$ cat src/rtl/status_register_unit.sv
// NZCV status register with same-cycle EXE bypass and an ID->EXE flag-setter
// tracker that stalls conditional instructions until their flags are produced.
module status_register_unit #(
  parameter int DEPTH = 2,
  parameter int CNT_W = 4
) (
  input  logic             clk,
  input  logic             rst,
  input  logic             freeze,
  input  logic             flush,
  input  logic             exe_valid,
  input  logic             exe_s,
  input  logic [3:0]       alu_status,
  input  logic             id_valid,
  input  logic             id_s,
  input  logic [3:0]       id_cond,
  output logic [3:0]       status_bits,
  output logic [3:0]       sreg_q,
  output logic             flag_hazard,
  output logic [CNT_W-1:0] pending_count
);

  logic             wr_en;
  logic             dep;
  logic             issue;
  logic [DEPTH-1:0] track;
  logic [CNT_W-1:0] cnt;

  // flush never gates the write: the EXE instruction is older than the branch
  assign wr_en       = exe_valid & exe_s & ~freeze;
  assign status_bits = wr_en ? alu_status : sreg_q;
  assign dep         = id_valid & (id_cond != 4'b1110) & (id_cond != 4'b1111);
  assign issue       = id_valid & id_s & ~flag_hazard;

  always_ff @(posedge clk or negedge rst) begin
    if (!rst)       sreg_q <= '0;
    else if (wr_en) sreg_q <= alu_status;
  end

  generate
    if (DEPTH == 1) begin : g_d1
      // the only slot is EXE, which the bypass already covers
      assign flag_hazard = 1'b0;
      always_ff @(posedge clk or negedge rst) begin
        if (!rst)         track    <= '0;
        else if (!freeze) track[0] <= flush ? 1'b0 : issue;
      end
    end else begin : g_dn
      assign flag_hazard = dep & (|track[DEPTH-2:0]);
      always_ff @(posedge clk or negedge rst) begin
        if (!rst) track <= '0;
        else if (!freeze) begin
          if (flush) track <= '0;
          else       track <= {track[DEPTH-2:0], issue};
        end
      end
    end
  endgenerate

  always_comb begin
    cnt = '0;
    for (int i = 0; i < DEPTH; i++)
      cnt = cnt + {{(CNT_W-1){1'b0}}, track[i]};
  end
  assign pending_count = cnt;

endmodule
$ cat config.mk
export PLATFORM = asap7
export DESIGN_NAME = status_register_unit
export DESIGN_NICKNAME = d
export VERILOG_FILES = /design/src/rtl/status_register_unit.sv
export SDC_FILE = /design/constraint.sdc
export NUM_CORES = 1
export LEC_CHECK = 0
export ABC_AREA = 1
export ABC_CLOCK_PERIOD_IN_PS = 290
export BUFFER_PORTS_ARGS = -buffer_cell BUFx2_ASAP7_75t_R
export CAP_MARGIN = 20
export CORE_MARGIN = 1
export CORE_UTILIZATION = 31
export CORNER = WC
export CTS_BUF_LIST = BUFx2_ASAP7_75t_R BUFx4_ASAP7_75t_R BUFx8_ASAP7_75t_R
export DETAILED_ROUTE_END_ITERATION = 8
export GPL_ROUTABILITY_DRIVEN = 0
export PLACE_DENSITY_LB_ADDON = 0.25
export REMOVE_ABC_BUFFERS = 1
export SLEW_MARGIN = 15
export SYNTH_ARGS = -nofsm -noshare
export SYNTH_HDL_FRONTEND = slang
export SYNTH_SLANG_ARGS = --single-unit
$ cat constraint.sdc
# times in ps, capacitances in fF
create_clock -name clk -period 290 [get_ports clk]
set_input_delay 29 -clock clk [delete_from_list [all_inputs] [get_ports clk]]
set_output_delay 29 -clock clk [all_outputs]
set_load 2 [all_outputs]
Word-level counts from Yosys, hierarchy flattened --
Cells that the tools add are included. W data, S select, Z words.
Operators by class: $add $sub $neg 1, equal/unequal tests 2, muxes and demuxes 2, bitwise gates (word level) 9
Operators by type and width (count):
- $ne A4 B4 Y1 const B | 2
- $and A1 B1 Y1 | 7
- $mux W4 | 1
- $add A1 B1 Y2 | 1
- $mux W2 | 1
- $not A1 Y1 | 2
Word-level totals: bits in registers 6, input port bits 16, output and inout bits 13, word-level logic and storage cells 16

Depth between registers and ports, before layout --
Gate-level depths: netlist (run 1).
word-level depth 7, gate-level depth with buffers 4, gate-level depth less buffers 4

Worst setup path after synthesis (run 1) --
OpenSTA, ideal clock, no wires.
path type register to register, start register track[0], end register track[0], library setup time 37.2 ps, data arrival time 186.4 ps, required time 252.8 ps, slack 66.4 ps, stages on the path, launching flop included 5, buffers on the path 0, period minus slack after synthesis 223.6 ps, cells stage by stage DFFASRHQNx1 -> INVx4 -> NAND2x2 -> AOI21x1 -> OAI21x1
On the way: longest elaborated chain between the ends 4
Ends and longest elaborated chain:
- start: declaration | line 26 | logic [DEPTH-1:0] track;
- start signal: assignment | line 54 | else track <= {track[DEPTH-2:0], issue};
- $and A1 B1 Y1 | line 49 | assign flag_hazard = dep & (|track[DEPTH-2:0]);
- net flag_hazard | line 19 | output logic flag_hazard,
- $not A1 Y1 | line 33 | assign issue = id_valid & id_s & ~flag_hazard;
- $and A1 B1 Y1 | line 33
- $mux W2 | line 53 | if (flush) track <= '0;
The timed path passes the listed nets, and every way through them passes these cells. A chain may end at the register's enable or synchronous reset.

Worst setup path in the final report (run 1) --
start register track[0], end output port flag_hazard
On the way: longest elaborated chain between the ends 1
Ends and longest elaborated chain (line):
- $and A1 B1 Y1 | 49
- end: declaration | 19
Every way passes these cells.

==> flow_summary.json, run 1 <==
{
  "drtIter0Drc": 6,
  "die_y_um": 6.21,
  "vias_per_cell": 4.32,
  "root_buffer": "BUFx2",
  "crit_buf_inv": 2,
  "detail_route.drc_violations": 0,
  "cts.htree.levels": 1,
  "leakage_nw": 93.2,
  "placed_area_sq_um": 8.16,
  "final_antenna_net_count": 0,
  "grt_pass1_wl_um": 188,
  "setup_viol_count_final": 0,
  "period_needed_ps": 287,
  "fp-row-count": 15,
  "syn_avg_cell_area_sq_um": 0.131,
  "crit_required_ps": 261,
  "slowest_stage": "DFFASRHQNx1",
  "cts_tree": "built",
  "io_pins": 29,
  "crit_path_max_fanout": 3,
  "hp-start": "alu_status[2]",
  "n_antenna_cell": 0,
  "area_delta_synth_final_pct": 62.6,
  "die_area_sq_um": 38.6,
  "p_per_area_mw_per_mm2": 6220,
  "clk_pin_slew_ps": 19,
  "most-common-layout-cells": "BUFx2, INVx1, OAI21x1, DFFASRHQNx1, TIEHIx1",
  "clockBufferDepth": 2,
  "postSynthCellCount": 42,
  "numPortBuffers": 25,
  "arrival_ps": 258,
  "insertion_delay_ps": 51,
  "finalNonFillerCells": 109,
  "die_x_um": 6.21,
  "drive_gt1_share_pct": 51.9,
  "grt_pass1_vias": 546,
  "max_stage_delay_ps": 115,
  "vias": 471,
  "r2r-end": "track[0]",
  "rsz0062_at_grt": "yes",
  "period_share_pct": 99.0,
  "synth.distinct_cells": 16,
  "p_total_mw": 0.0556,
  "critical_path_class": "flip-flop to primary output",
  "path_cells": "INVx4, NAND2x2, AOI21x1, BUFx3",
  "reg2reg_depth": 6,
  "firstDrtPassIters": 2,
  "place_ws_ps": 46.7,
  "outcome": "finished, final reports clean",
  "seq_area_frac_synth_pct": 41.4,
  "hpwlAfterDp_um": 98.8,
  "numCtsBuffers": 3,
  "cap_violations": 0,
  "path_delay_family": "flip-flops",
  "grt_max_degree": 9,
  "clock_skew_ps": 1.41,
  "hold_depth": 3,
  "dp.cells": 100,
  "r2r_start": "track[0]",
  "fillCellCount": 117,
  "routedWlPerCell_um": 1.02,
  "crit_path_start_kind": "flip-flop",
  "routed_wl_um": 111,
  "hold_path_class": "input pin to flip-flop",
  "ir_worst_vdd_v": 0.00211,
  "start_util_pct": 32.6,
  "grtUsageTotal_pct": 4.16,
  "layout_commonest_cell": "BUFx2",
  "design_area_sq_um": 8.94,
  "hold_viol": 0,
  "end_kind": "primary output",
  "worst_slack_ps": 2.92,
  "syn-cell-area_sq_um": 5.50,
  "finalNetCount": 97,
  "synth_warnings": 1,
  "final_util_pct": 53.1,
  "timing.slew.headroom_pct": 76.5,
  "gr-total-overflow": 0,
  "synth_seq_cells": 6,
  "worstMarginPinSlew_ps": 75.2,
  "min_to": "sreg_q[2]",
  "reg2reg_slack_ps": 19,
  "cts_num_sinks": 6,
  "coreArea_sq_um": 16.8,
  "slew_viol_final": 0,
  "timing.fmax_ghz": 3.48
}
==> synthesized netlist by cell type <==
cell         n  area share [%]
BUFx2        2             2.7
BUFx6f       1             2.7
NOR2x1       2             3.2
AO22x1       1             2.4
OAI21x1      9              19
TIEHIx1      1            0.80
XOR2x2       1             2.9
TIELOx1      1            0.80
AND2x2       2             3.2
INVx1        9             7.2
AOI21x1      1             2.1
INVx4        1             1.6
OR2x2        1             1.6
NAND2x1      2             3.2
NAND2x2      2             5.3
DFFASRHQNx1  6              41
==> cell type report <==
| type | count | area [sq um] | area share, % |
|---|---|---|---|
| Clock buffer | 3 | 0.219 | 2.45 |
| Timing Repair Buffer | 31 | 2.38 | 26.6 |
| Sequential cell | 6 | 2.27 | 25.4 |
| Inverter | 10 | 0.481 | 5.38 |
| Multi-Input combinational cell | 21 | 2.36 | 26.4 |
| Tap cell | 30 | 0.875 | 9.79 |
| Tie cell | 8 | 0.350 | 3.92 |
==> report_power, final <==
part           internal, mW  total (mW)  switching [mW]
logic                0.0103      0.0227          0.0124
clock network       0.00814      0.0145         0.00639
registers            0.0174      0.0184        0.000981
total                0.0358      0.0556          0.0197
==> kinds of logic after synthesis <==
logic type	synth area share [%]
XOR/XNOR	2.92
flip-flops	41.4
buffers and inverters	14.1
AND/OR/NAND/NOR	16.4
other	1.59
AO/OA/AOI/OAI	23.6
==> state kept, by name (all words and copies together), names as in the netlist <==
register / cells
sreg_q: 4
track: 2
==> metal layers <==
metal	global-route usage, %	share of wire (%)	wire, um	vias to the layer above
M7	0	0	0	-
M6	0	0	0	0
M5	2.28	12	13	0
M4	3.75	12	13	19
M3	8.58	47	52	39
M2	5.91	28	31	224
M1	-	-	-	189
==> worst min-delay path, delay by kind of cell <==
| family | cells | cell delay (ps) |
|---|---|---|
| buffers and inverters | 2 | 36 |
| AO/OA/AOI/OAI | 1 | 15 |
==> repair_timing <==
| action | in CTS | in global routing |
|---|---|---|
| resized for setup | 3 | 2 |
| endpoints found under the setup margin | 2 | 3 |
| gates cloned | 0 | 0 |
| setup buffers | 3 | 1 |
| pin swaps | 0 | 1 |
| hold endpoints to repair | 6 | 0 |
| hold buffers | 2 | 0 |
==> through the flow <==
step	setup TNS (ps)	hold slack, ps
floorplan	0	0.752
global placement	0	28.3
detailed placement	0	28.8
CTS	0	5.81
global route	-17.1	6.45
finish	0	5.73
==> how the worst max path moves through the flow <==
| stage | startpoint | endpoint | slack (ps) | depth (start not counted) |
|---|---|---|---|---|
| after floorplan | track[0] | track[0] | 66 | 4 |
| after global placement | track[0] | flag_hazard | 47 | 4 |
| after detailed placement | track[0] | flag_hazard | 47 | 4 |
| after CTS | track[0] | pending_count[0] | 0.3 | 2 |
| after global routing | track[0] | flag_hazard | -9 | 4 |
| final | track[0] | flag_hazard | 3 | 4 |
Note: power is estimated with default switching activity, not from simulation.
==> run 2, diff against run 1 <==
--- a/config.mk
+++ b/config.mk
@@ -9,11 +9,11 @@
 export ABC_CLOCK_PERIOD_IN_PS = 290
 export BUFFER_PORTS_ARGS = -buffer_cell BUFx2_ASAP7_75t_R
 export CAP_MARGIN = 20
-export CORE_MARGIN = 1
-export CORE_UTILIZATION = 31
+export CORE_AREA = 1 1 5.1 5.3
 export CORNER = WC
 export CTS_BUF_LIST = BUFx2_ASAP7_75t_R BUFx4_ASAP7_75t_R BUFx8_ASAP7_75t_R
 export DETAILED_ROUTE_END_ITERATION = 8
+export DIE_AREA = 0 0 6.1 6.3
 export GPL_ROUTABILITY_DRIVEN = 0
 export PLACE_DENSITY_LB_ADDON = 0.25
 export REMOVE_ABC_BUFFERS = 1
==> run 2 against run 1 <==
Clock power hardly changed. Final area stayed put. Clock skew is 0.87 ps higher. Flip-flop and latch count stayed put. Sequential power hardly changed. Global-route usage hardly changed. Critical path depth is 1 lower. Sequential share of layout area stayed put. Worst setup slack worse by 1.5 ps. Die area is 0.35% lower. Via count is 1.5% higher. Fmax is 0.50% lower. Largest power group unchanged.
==> flow_summary.json, run 2 (synthesis gave the netlist of run 1 again) <==
{
  "fp-row-count": 15,
  "max_stage_delay_ps": 116,
  "outcome": "finished, final reports clean",
  "reg_top3": "sreg_q: 4 flops, track: 2 flops",
  "end_kind": "primary output",
  "hold_path_class": "input pin to flip-flop",
  "root_buffer": "BUFx2",
  "min_to": "sreg_q[1]",
  "final_antenna_net_count": 0,
  "clockBufferDepth": 2,
  "slowest_stage": "DFFASRHQNx1",
  "start_util_pct": 33.5,
  "timing.fmax_ghz": 3.47,
  "vias_per_cell": 4.39,
  "hpwlAfterDp_um": 92.4,
  "ir_worst_vdd_v": 0.00183,
  "hold_ws_ps": 6.02,
  "routed_wl_um": 111,
  "area_delta_synth_final_pct": 62.6,
  "clk_pin_slew_ps": 18,
  "dp.cells": 100,
  "die_area_sq_um": 38.4,
  "grt_max_degree": 9,
  "largest_reg_flops": 4,
  "crit_path_start_kind": "flip-flop",
  "reg2reg_slack_ps": 29,
  "worstMarginPinSlew_ps": 77.2,
  "hp-start": "alu_status[1]",
  "fillCellCount": 119,
  "p_total_mw": 0.0555,
  "coreArea_sq_um": 16.4,
  "firstDrtPassIters": 1,
  "r2r-end": "track[1]",
  "numCtsBuffers": 3,
  "clock_skew_ps": 2.28,
  "hold_viol": 0,
  "die_x_um": 6.10,
  "path_delay_family": "flip-flops",
  "cap_violations": 0,
  "n_antenna_cell": 0,
  "insertion_delay_ps": 51,
  "crit_required_ps": 261,
  "grtUsageTotal_pct": 4.13,
  "hold_depth": 3,
  "arrival_ps": 260,
  "slew_viol_final": 0,
  "leakage_nw": 92.9,
  "gr-total-overflow": 0,
  "period_share_pct": 99.5,
  "path_cells": "BUFx3, NOR2x1, BUFx3",
  "crit_path_max_fanout": 3,
  "largest-register": "sreg_q",
  "cp_common_cell": "BUFx3",
  "finalNetCount": 97,
  "use_m4_pct": 4.24,
  "use_m3_pct": 6.92,
  "io_pins": 29,
  "setup_viol_count_final": 0,
  "crit_buf_inv": 2,
  "rsz0062_at_grt": "yes",
  "vias": 478,
  "period_needed_ps": 289,
  "grt_pass1_vias": 527,
  "drtIter0Drc": 0,
  "detail_route.drc_violations": 0,
  "routedWlPerCell_um": 1.02,
  "finalNonFillerCells": 109,
  "cts_num_sinks": 6,
  "m2_usage_pct": 6.22,
  "reg2reg_depth": 4,
  "p_per_area_mw_per_mm2": 6210,
  "most-common-layout-cells": "BUFx2, INVx1, OAI21x1, DFFASRHQNx1, TIEHIx1",
  "timing.slew.headroom_pct": 75.9,
  "drive_gt1_share_pct": 51.9,
  "die_y_um": 6.30,
  "critical_path_class": "flip-flop to primary output",
  "cts_tree": "built",
  "path_depth": 3,
  "grt-busiest-layer": "M3",
  "layout_commonest_cell": "BUFx2",
  "numPortBuffers": 25,
  "r2r_start": "track[0]",
  "grt_pass1_wl_um": 192,
  "cts.htree.levels": 1,
  "place_ws_ps": 46.8,
  "worst_slack_ps": 1.46
}
## run 2: area by class of cell
class | instances | area (sq um) | area share, %
Timing Repair Buffer | 31 | 2.38 | 26.6
Multi-Input combinational cell | 21 | 2.36 | 26.4
Sequential cell | 6 | 2.27 | 25.4
Tap cell | 30 | 0.875 | 9.79
Inverter | 10 | 0.481 | 5.38
Tie cell | 8 | 0.350 | 3.92
Clock buffer | 3 | 0.219 | 2.45
## run 2: worst min-delay path: cells and delay by family
| family | cells | cell delay, ps |
|---|---|---|
| buffers and inverters | 2 | 35 |
| AOI/OAI and AO/OA | 1 | 14 |
## run 2: worst max-delay path by stage
stage / startpoint / to / slack (ps)
floorplan: track[0] / track[0] / 66
global placement: track[0] / flag_hazard / 47
detailed placement: track[0] / flag_hazard / 47
CTS: track[0] / pending_count[1] / 0.5
global route: track[0] / flag_hazard / -7
finish: track[0] / pending_count[1] / 1
## run 2: repair_timing
item,4_1_cts,5_1_grt
setup buffers,3,1
pin swaps,1,2
hold buffers,2,0
hold endpoints to repair,6,0
setup endpoints to repair,2,3
gates resized for setup,4,1
## run 2: metrics by stage
| step | cell area [sq um] | setup TNS [ps] | util [%] |
|---|---|---|---|
| 2_1_floorplan | 5.47 | 0 | - |
| 3_5_place_dp | 8.16 | 0 | 49.8 |
| 5_1_grt | 8.94 | -16.6 | 54.5 |
| 3_3_place_gp | 8.16 | 0 | 49.8 |
| 6_report | 8.94 | 0 | 54.5 |
| 4_1_cts | 8.81 | 0 | 53.7 |
## run 2: layer usage
layer | routed length (um) | share of wire, %
M6 | 0 | 0
M7 | 0 | 0
M5 | 14 | 13
M2 | 30 | 27
M4 | 15 | 14
M3 | 50 | 45
## run 2: where the power goes
group          leakage [nW]  total, mW  internal (mW)  switching [mW]
registers              13.0     0.0184         0.0174         0.00102
clock network          2.83     0.0143        0.00813         0.00615
logic                  77.1     0.0228         0.0104          0.0124
total                  92.9     0.0555         0.0359          0.0196
==> run 3, diff against run 2 <==
--- a/config.mk
+++ b/config.mk
@@ -6,7 +6,7 @@
 export NUM_CORES = 1
 export LEC_CHECK = 0
 export ABC_AREA = 1
-export ABC_CLOCK_PERIOD_IN_PS = 290
+export ABC_CLOCK_PERIOD_IN_PS = 264
 export BUFFER_PORTS_ARGS = -buffer_cell BUFx2_ASAP7_75t_R
 export CAP_MARGIN = 20
 export CORE_AREA = 1 1 5.1 5.3
@@ -17,6 +17,7 @@
 export GPL_ROUTABILITY_DRIVEN = 0
 export PLACE_DENSITY_LB_ADDON = 0.25
 export REMOVE_ABC_BUFFERS = 1
+export SKIP_LAST_GASP = 1
 export SLEW_MARGIN = 15
 export SYNTH_ARGS = -nofsm -noshare
 export SYNTH_HDL_FRONTEND = slang
==> constraint.sdc (replaced) <==
# times in ps, capacitances in fF
create_clock -name clk -period 264 [get_ports clk]
set_input_delay 26.4 -clock clk [delete_from_list [all_inputs] [get_ports clk]]
set_output_delay 26.4 -clock clk [all_outputs]
set_load 2 [all_outputs]
==> run 3 against run 2 <==
The flow now finishes with violations (negative setup slack). Via count is 1.9% higher. Critical path type unchanged. Routed wire length is 0.90% lower. Global-route usage is 0.12 points lower. Sequential power is 11% higher. Die area stayed put. Clock skew is 0.12 ps higher. Sequential share of layout area is 0.96 points lower. Flip-flop and latch count stayed put. Final cell count is 4.6% higher. Critical path depth is 1 higher.
==> flow_summary.json, run 3 (synthesis gave the netlist of run 1 again) <==
{
  "crit_path_max_fanout": 3,
  "final_util_pct": 56.6,
  "hold_path_class": "input pin to asynchronous set/reset pin",
  "cts_tree": "built",
  "period_needed_ps": 292,
  "numCtsBuffers": 3,
  "arrival_ps": 265,
  "dp.cells": 100,
  "end_kind": "primary output",
  "clock_skew_ps": 2.40,
  "vias_per_cell": 4.27,
  "period_share_pct": 110,
  "outcome": "finished, violations left",
  "die_area_sq_um": 38.4,
  "area_delta_synth_final_pct": 69.0,
  "drive_gt1_share_pct": 57.1,
  "fp-row-count": 15,
  "largest-register": "sreg_q",
  "worstMarginPinSlew_ps": 82.1,
  "timing.slew.headroom_pct": 74.3,
  "gr-total-overflow": 0,
  "die_x_um": 6.10,
  "ir_worst_vdd_v": 0.00208,
  "finalNetCount": 102,
  "setup_viol_count_final": 2,
  "finalSetupTns_ps": -54.2,
  "path_cells": "INVx4, NAND2x2, AOI21x1, BUFx3",
  "cts_num_sinks": 6,
  "cap_violations": 0,
  "grt_max_degree": 9,
  "grtUsageTotal_pct": 4.01,
  "n_antenna_cell": 0,
  "insertion_delay_ps": 52,
  "max_stage_delay_ps": 118,
  "timing.fmax_ghz": 3.43,
  "critical_path_class": "flip-flop to primary output",
  "io_pins": 29,
  "routedWlPerCell_um": 0.965,
  "crit_required_ps": 238,
  "reg_top3": "sreg_q: 4 flops, track: 2 flops",
  "numPortBuffers": 25,
  "most-common-layout-cells": "BUFx2, OAI21x1, INVx1, DFFASRHQNx1, TIEHIx1",
  "layout_commonest_cell": "BUFx2",
  "final_antenna_net_count": 0,
  "worst_slack_ps": -27.6,
  "firstDrtPassIters": 1,
  "slowest_stage": "DFFASRHQNx1",
  "largest_reg_flops": 4,
  "crit_path_start_kind": "flip-flop",
  "p_per_area_mw_per_mm2": 7090,
  "hpwlAfterDp_um": 93.3,
  "vias": 487,
  "detail_route.drc_violations": 0,
  "drtIter0Drc": 0,
  "rsz0062_at_grt": "yes",
  "clockBufferDepth": 2,
  "start_util_pct": 33.5,
  "finalNonFillerCells": 114,
  "hold_viol": 0,
  "routed_wl_um": 110,
  "p_total_mw": 0.0659,
  "slew_viol_final": 0,
  "grt_pass1_wl_um": 185,
  "die_y_um": 6.30,
  "leakage_nw": 95.6,
  "root_buffer": "BUFx2",
  "failed_checks": "negative setup slack",
  "grt_pass1_vias": 500,
  "clk_pin_slew_ps": 18,
  "coreArea_sq_um": 16.4,
  "cts.htree.levels": 1
}
## run 3: report_power, final
group          leakage (nW)  switching [mW]  internal [mW]
sequential             13.0         0.00141         0.0191
clock                  2.83         0.00703        0.00894
combinational          79.9          0.0145         0.0149
total                  95.6          0.0229         0.0429
## run 3: metrics by stage
stage                     hold slack (ps)  setup WS [ps]  instance area, sq um
after CTS                            15.3          -28.6                  9.04
after floorplan                     -1.85           40.4                  5.47
after global placement               25.8           23.6                  8.16
final                                14.9          -27.6                  9.29
after global routing                 15.2          -36.5                  9.29
after detailed placement             25.6           23.0                  8.16
## run 3: worst max-delay path, delay by kind of cell (launching register included)
kind                   cells  cell delay, ps
and+or+nand+nor            1              16
DFF                        1             118
AOI/OAI and AO/OA          1              21
buffers and inverters      2              57
## run 3: timing repair
item | 4_1_cts | 5_1_grt
gates resized for setup | 5 | 2
hold buffers | 2 | 0
setup endpoints to repair | 6 | 7
pin swaps | 1 | 1
hold endpoints to repair | 6 | 0
setup buffers | 6 | 3
## run 3: cell type report
| class | instances | area (sq um) |
|---|---|---|
| fillers | 106 | 7.12 |
| repair buffers | 36 | 2.70 |
| multi-input cells | 21 | 2.36 |
| flip-flops and latches | 6 | 2.27 |
| well taps | 30 | 0.875 |
| inverters | 10 | 0.510 |
| tie cells | 8 | 0.350 |
| clock buffers | 3 | 0.219 |
## run 3: path summary, 6_finish.rpt
check / end / depth (start not counted) / from / slack, ps
setup / recovery: flag_hazard / 4 / track[0] / -28
hold / removal: sreg_q[3] / 3 / rst / 15
setup reg to reg: track[0] / 5 / track[0] / 12
hold reg to reg: track[1] / 2 / track[1] / 122
max in group asynchronous: sreg_q[1] / 3 / rst / 233
min in group clk: track[1] / 3 / flush / 22
## run 3: routing by layer
metal | up-vias | GRT usage (%) | wire, um
M3 | 31 | 6.51 | 52
M6 | 0 | 0 | 0
M1 | 199 | - | -
M2 | 235 | 6.84 | 30
M5 | 0 | 2.83 | 12
M4 | 22 | 4.13 | 14
M7 | - | 0 | 0
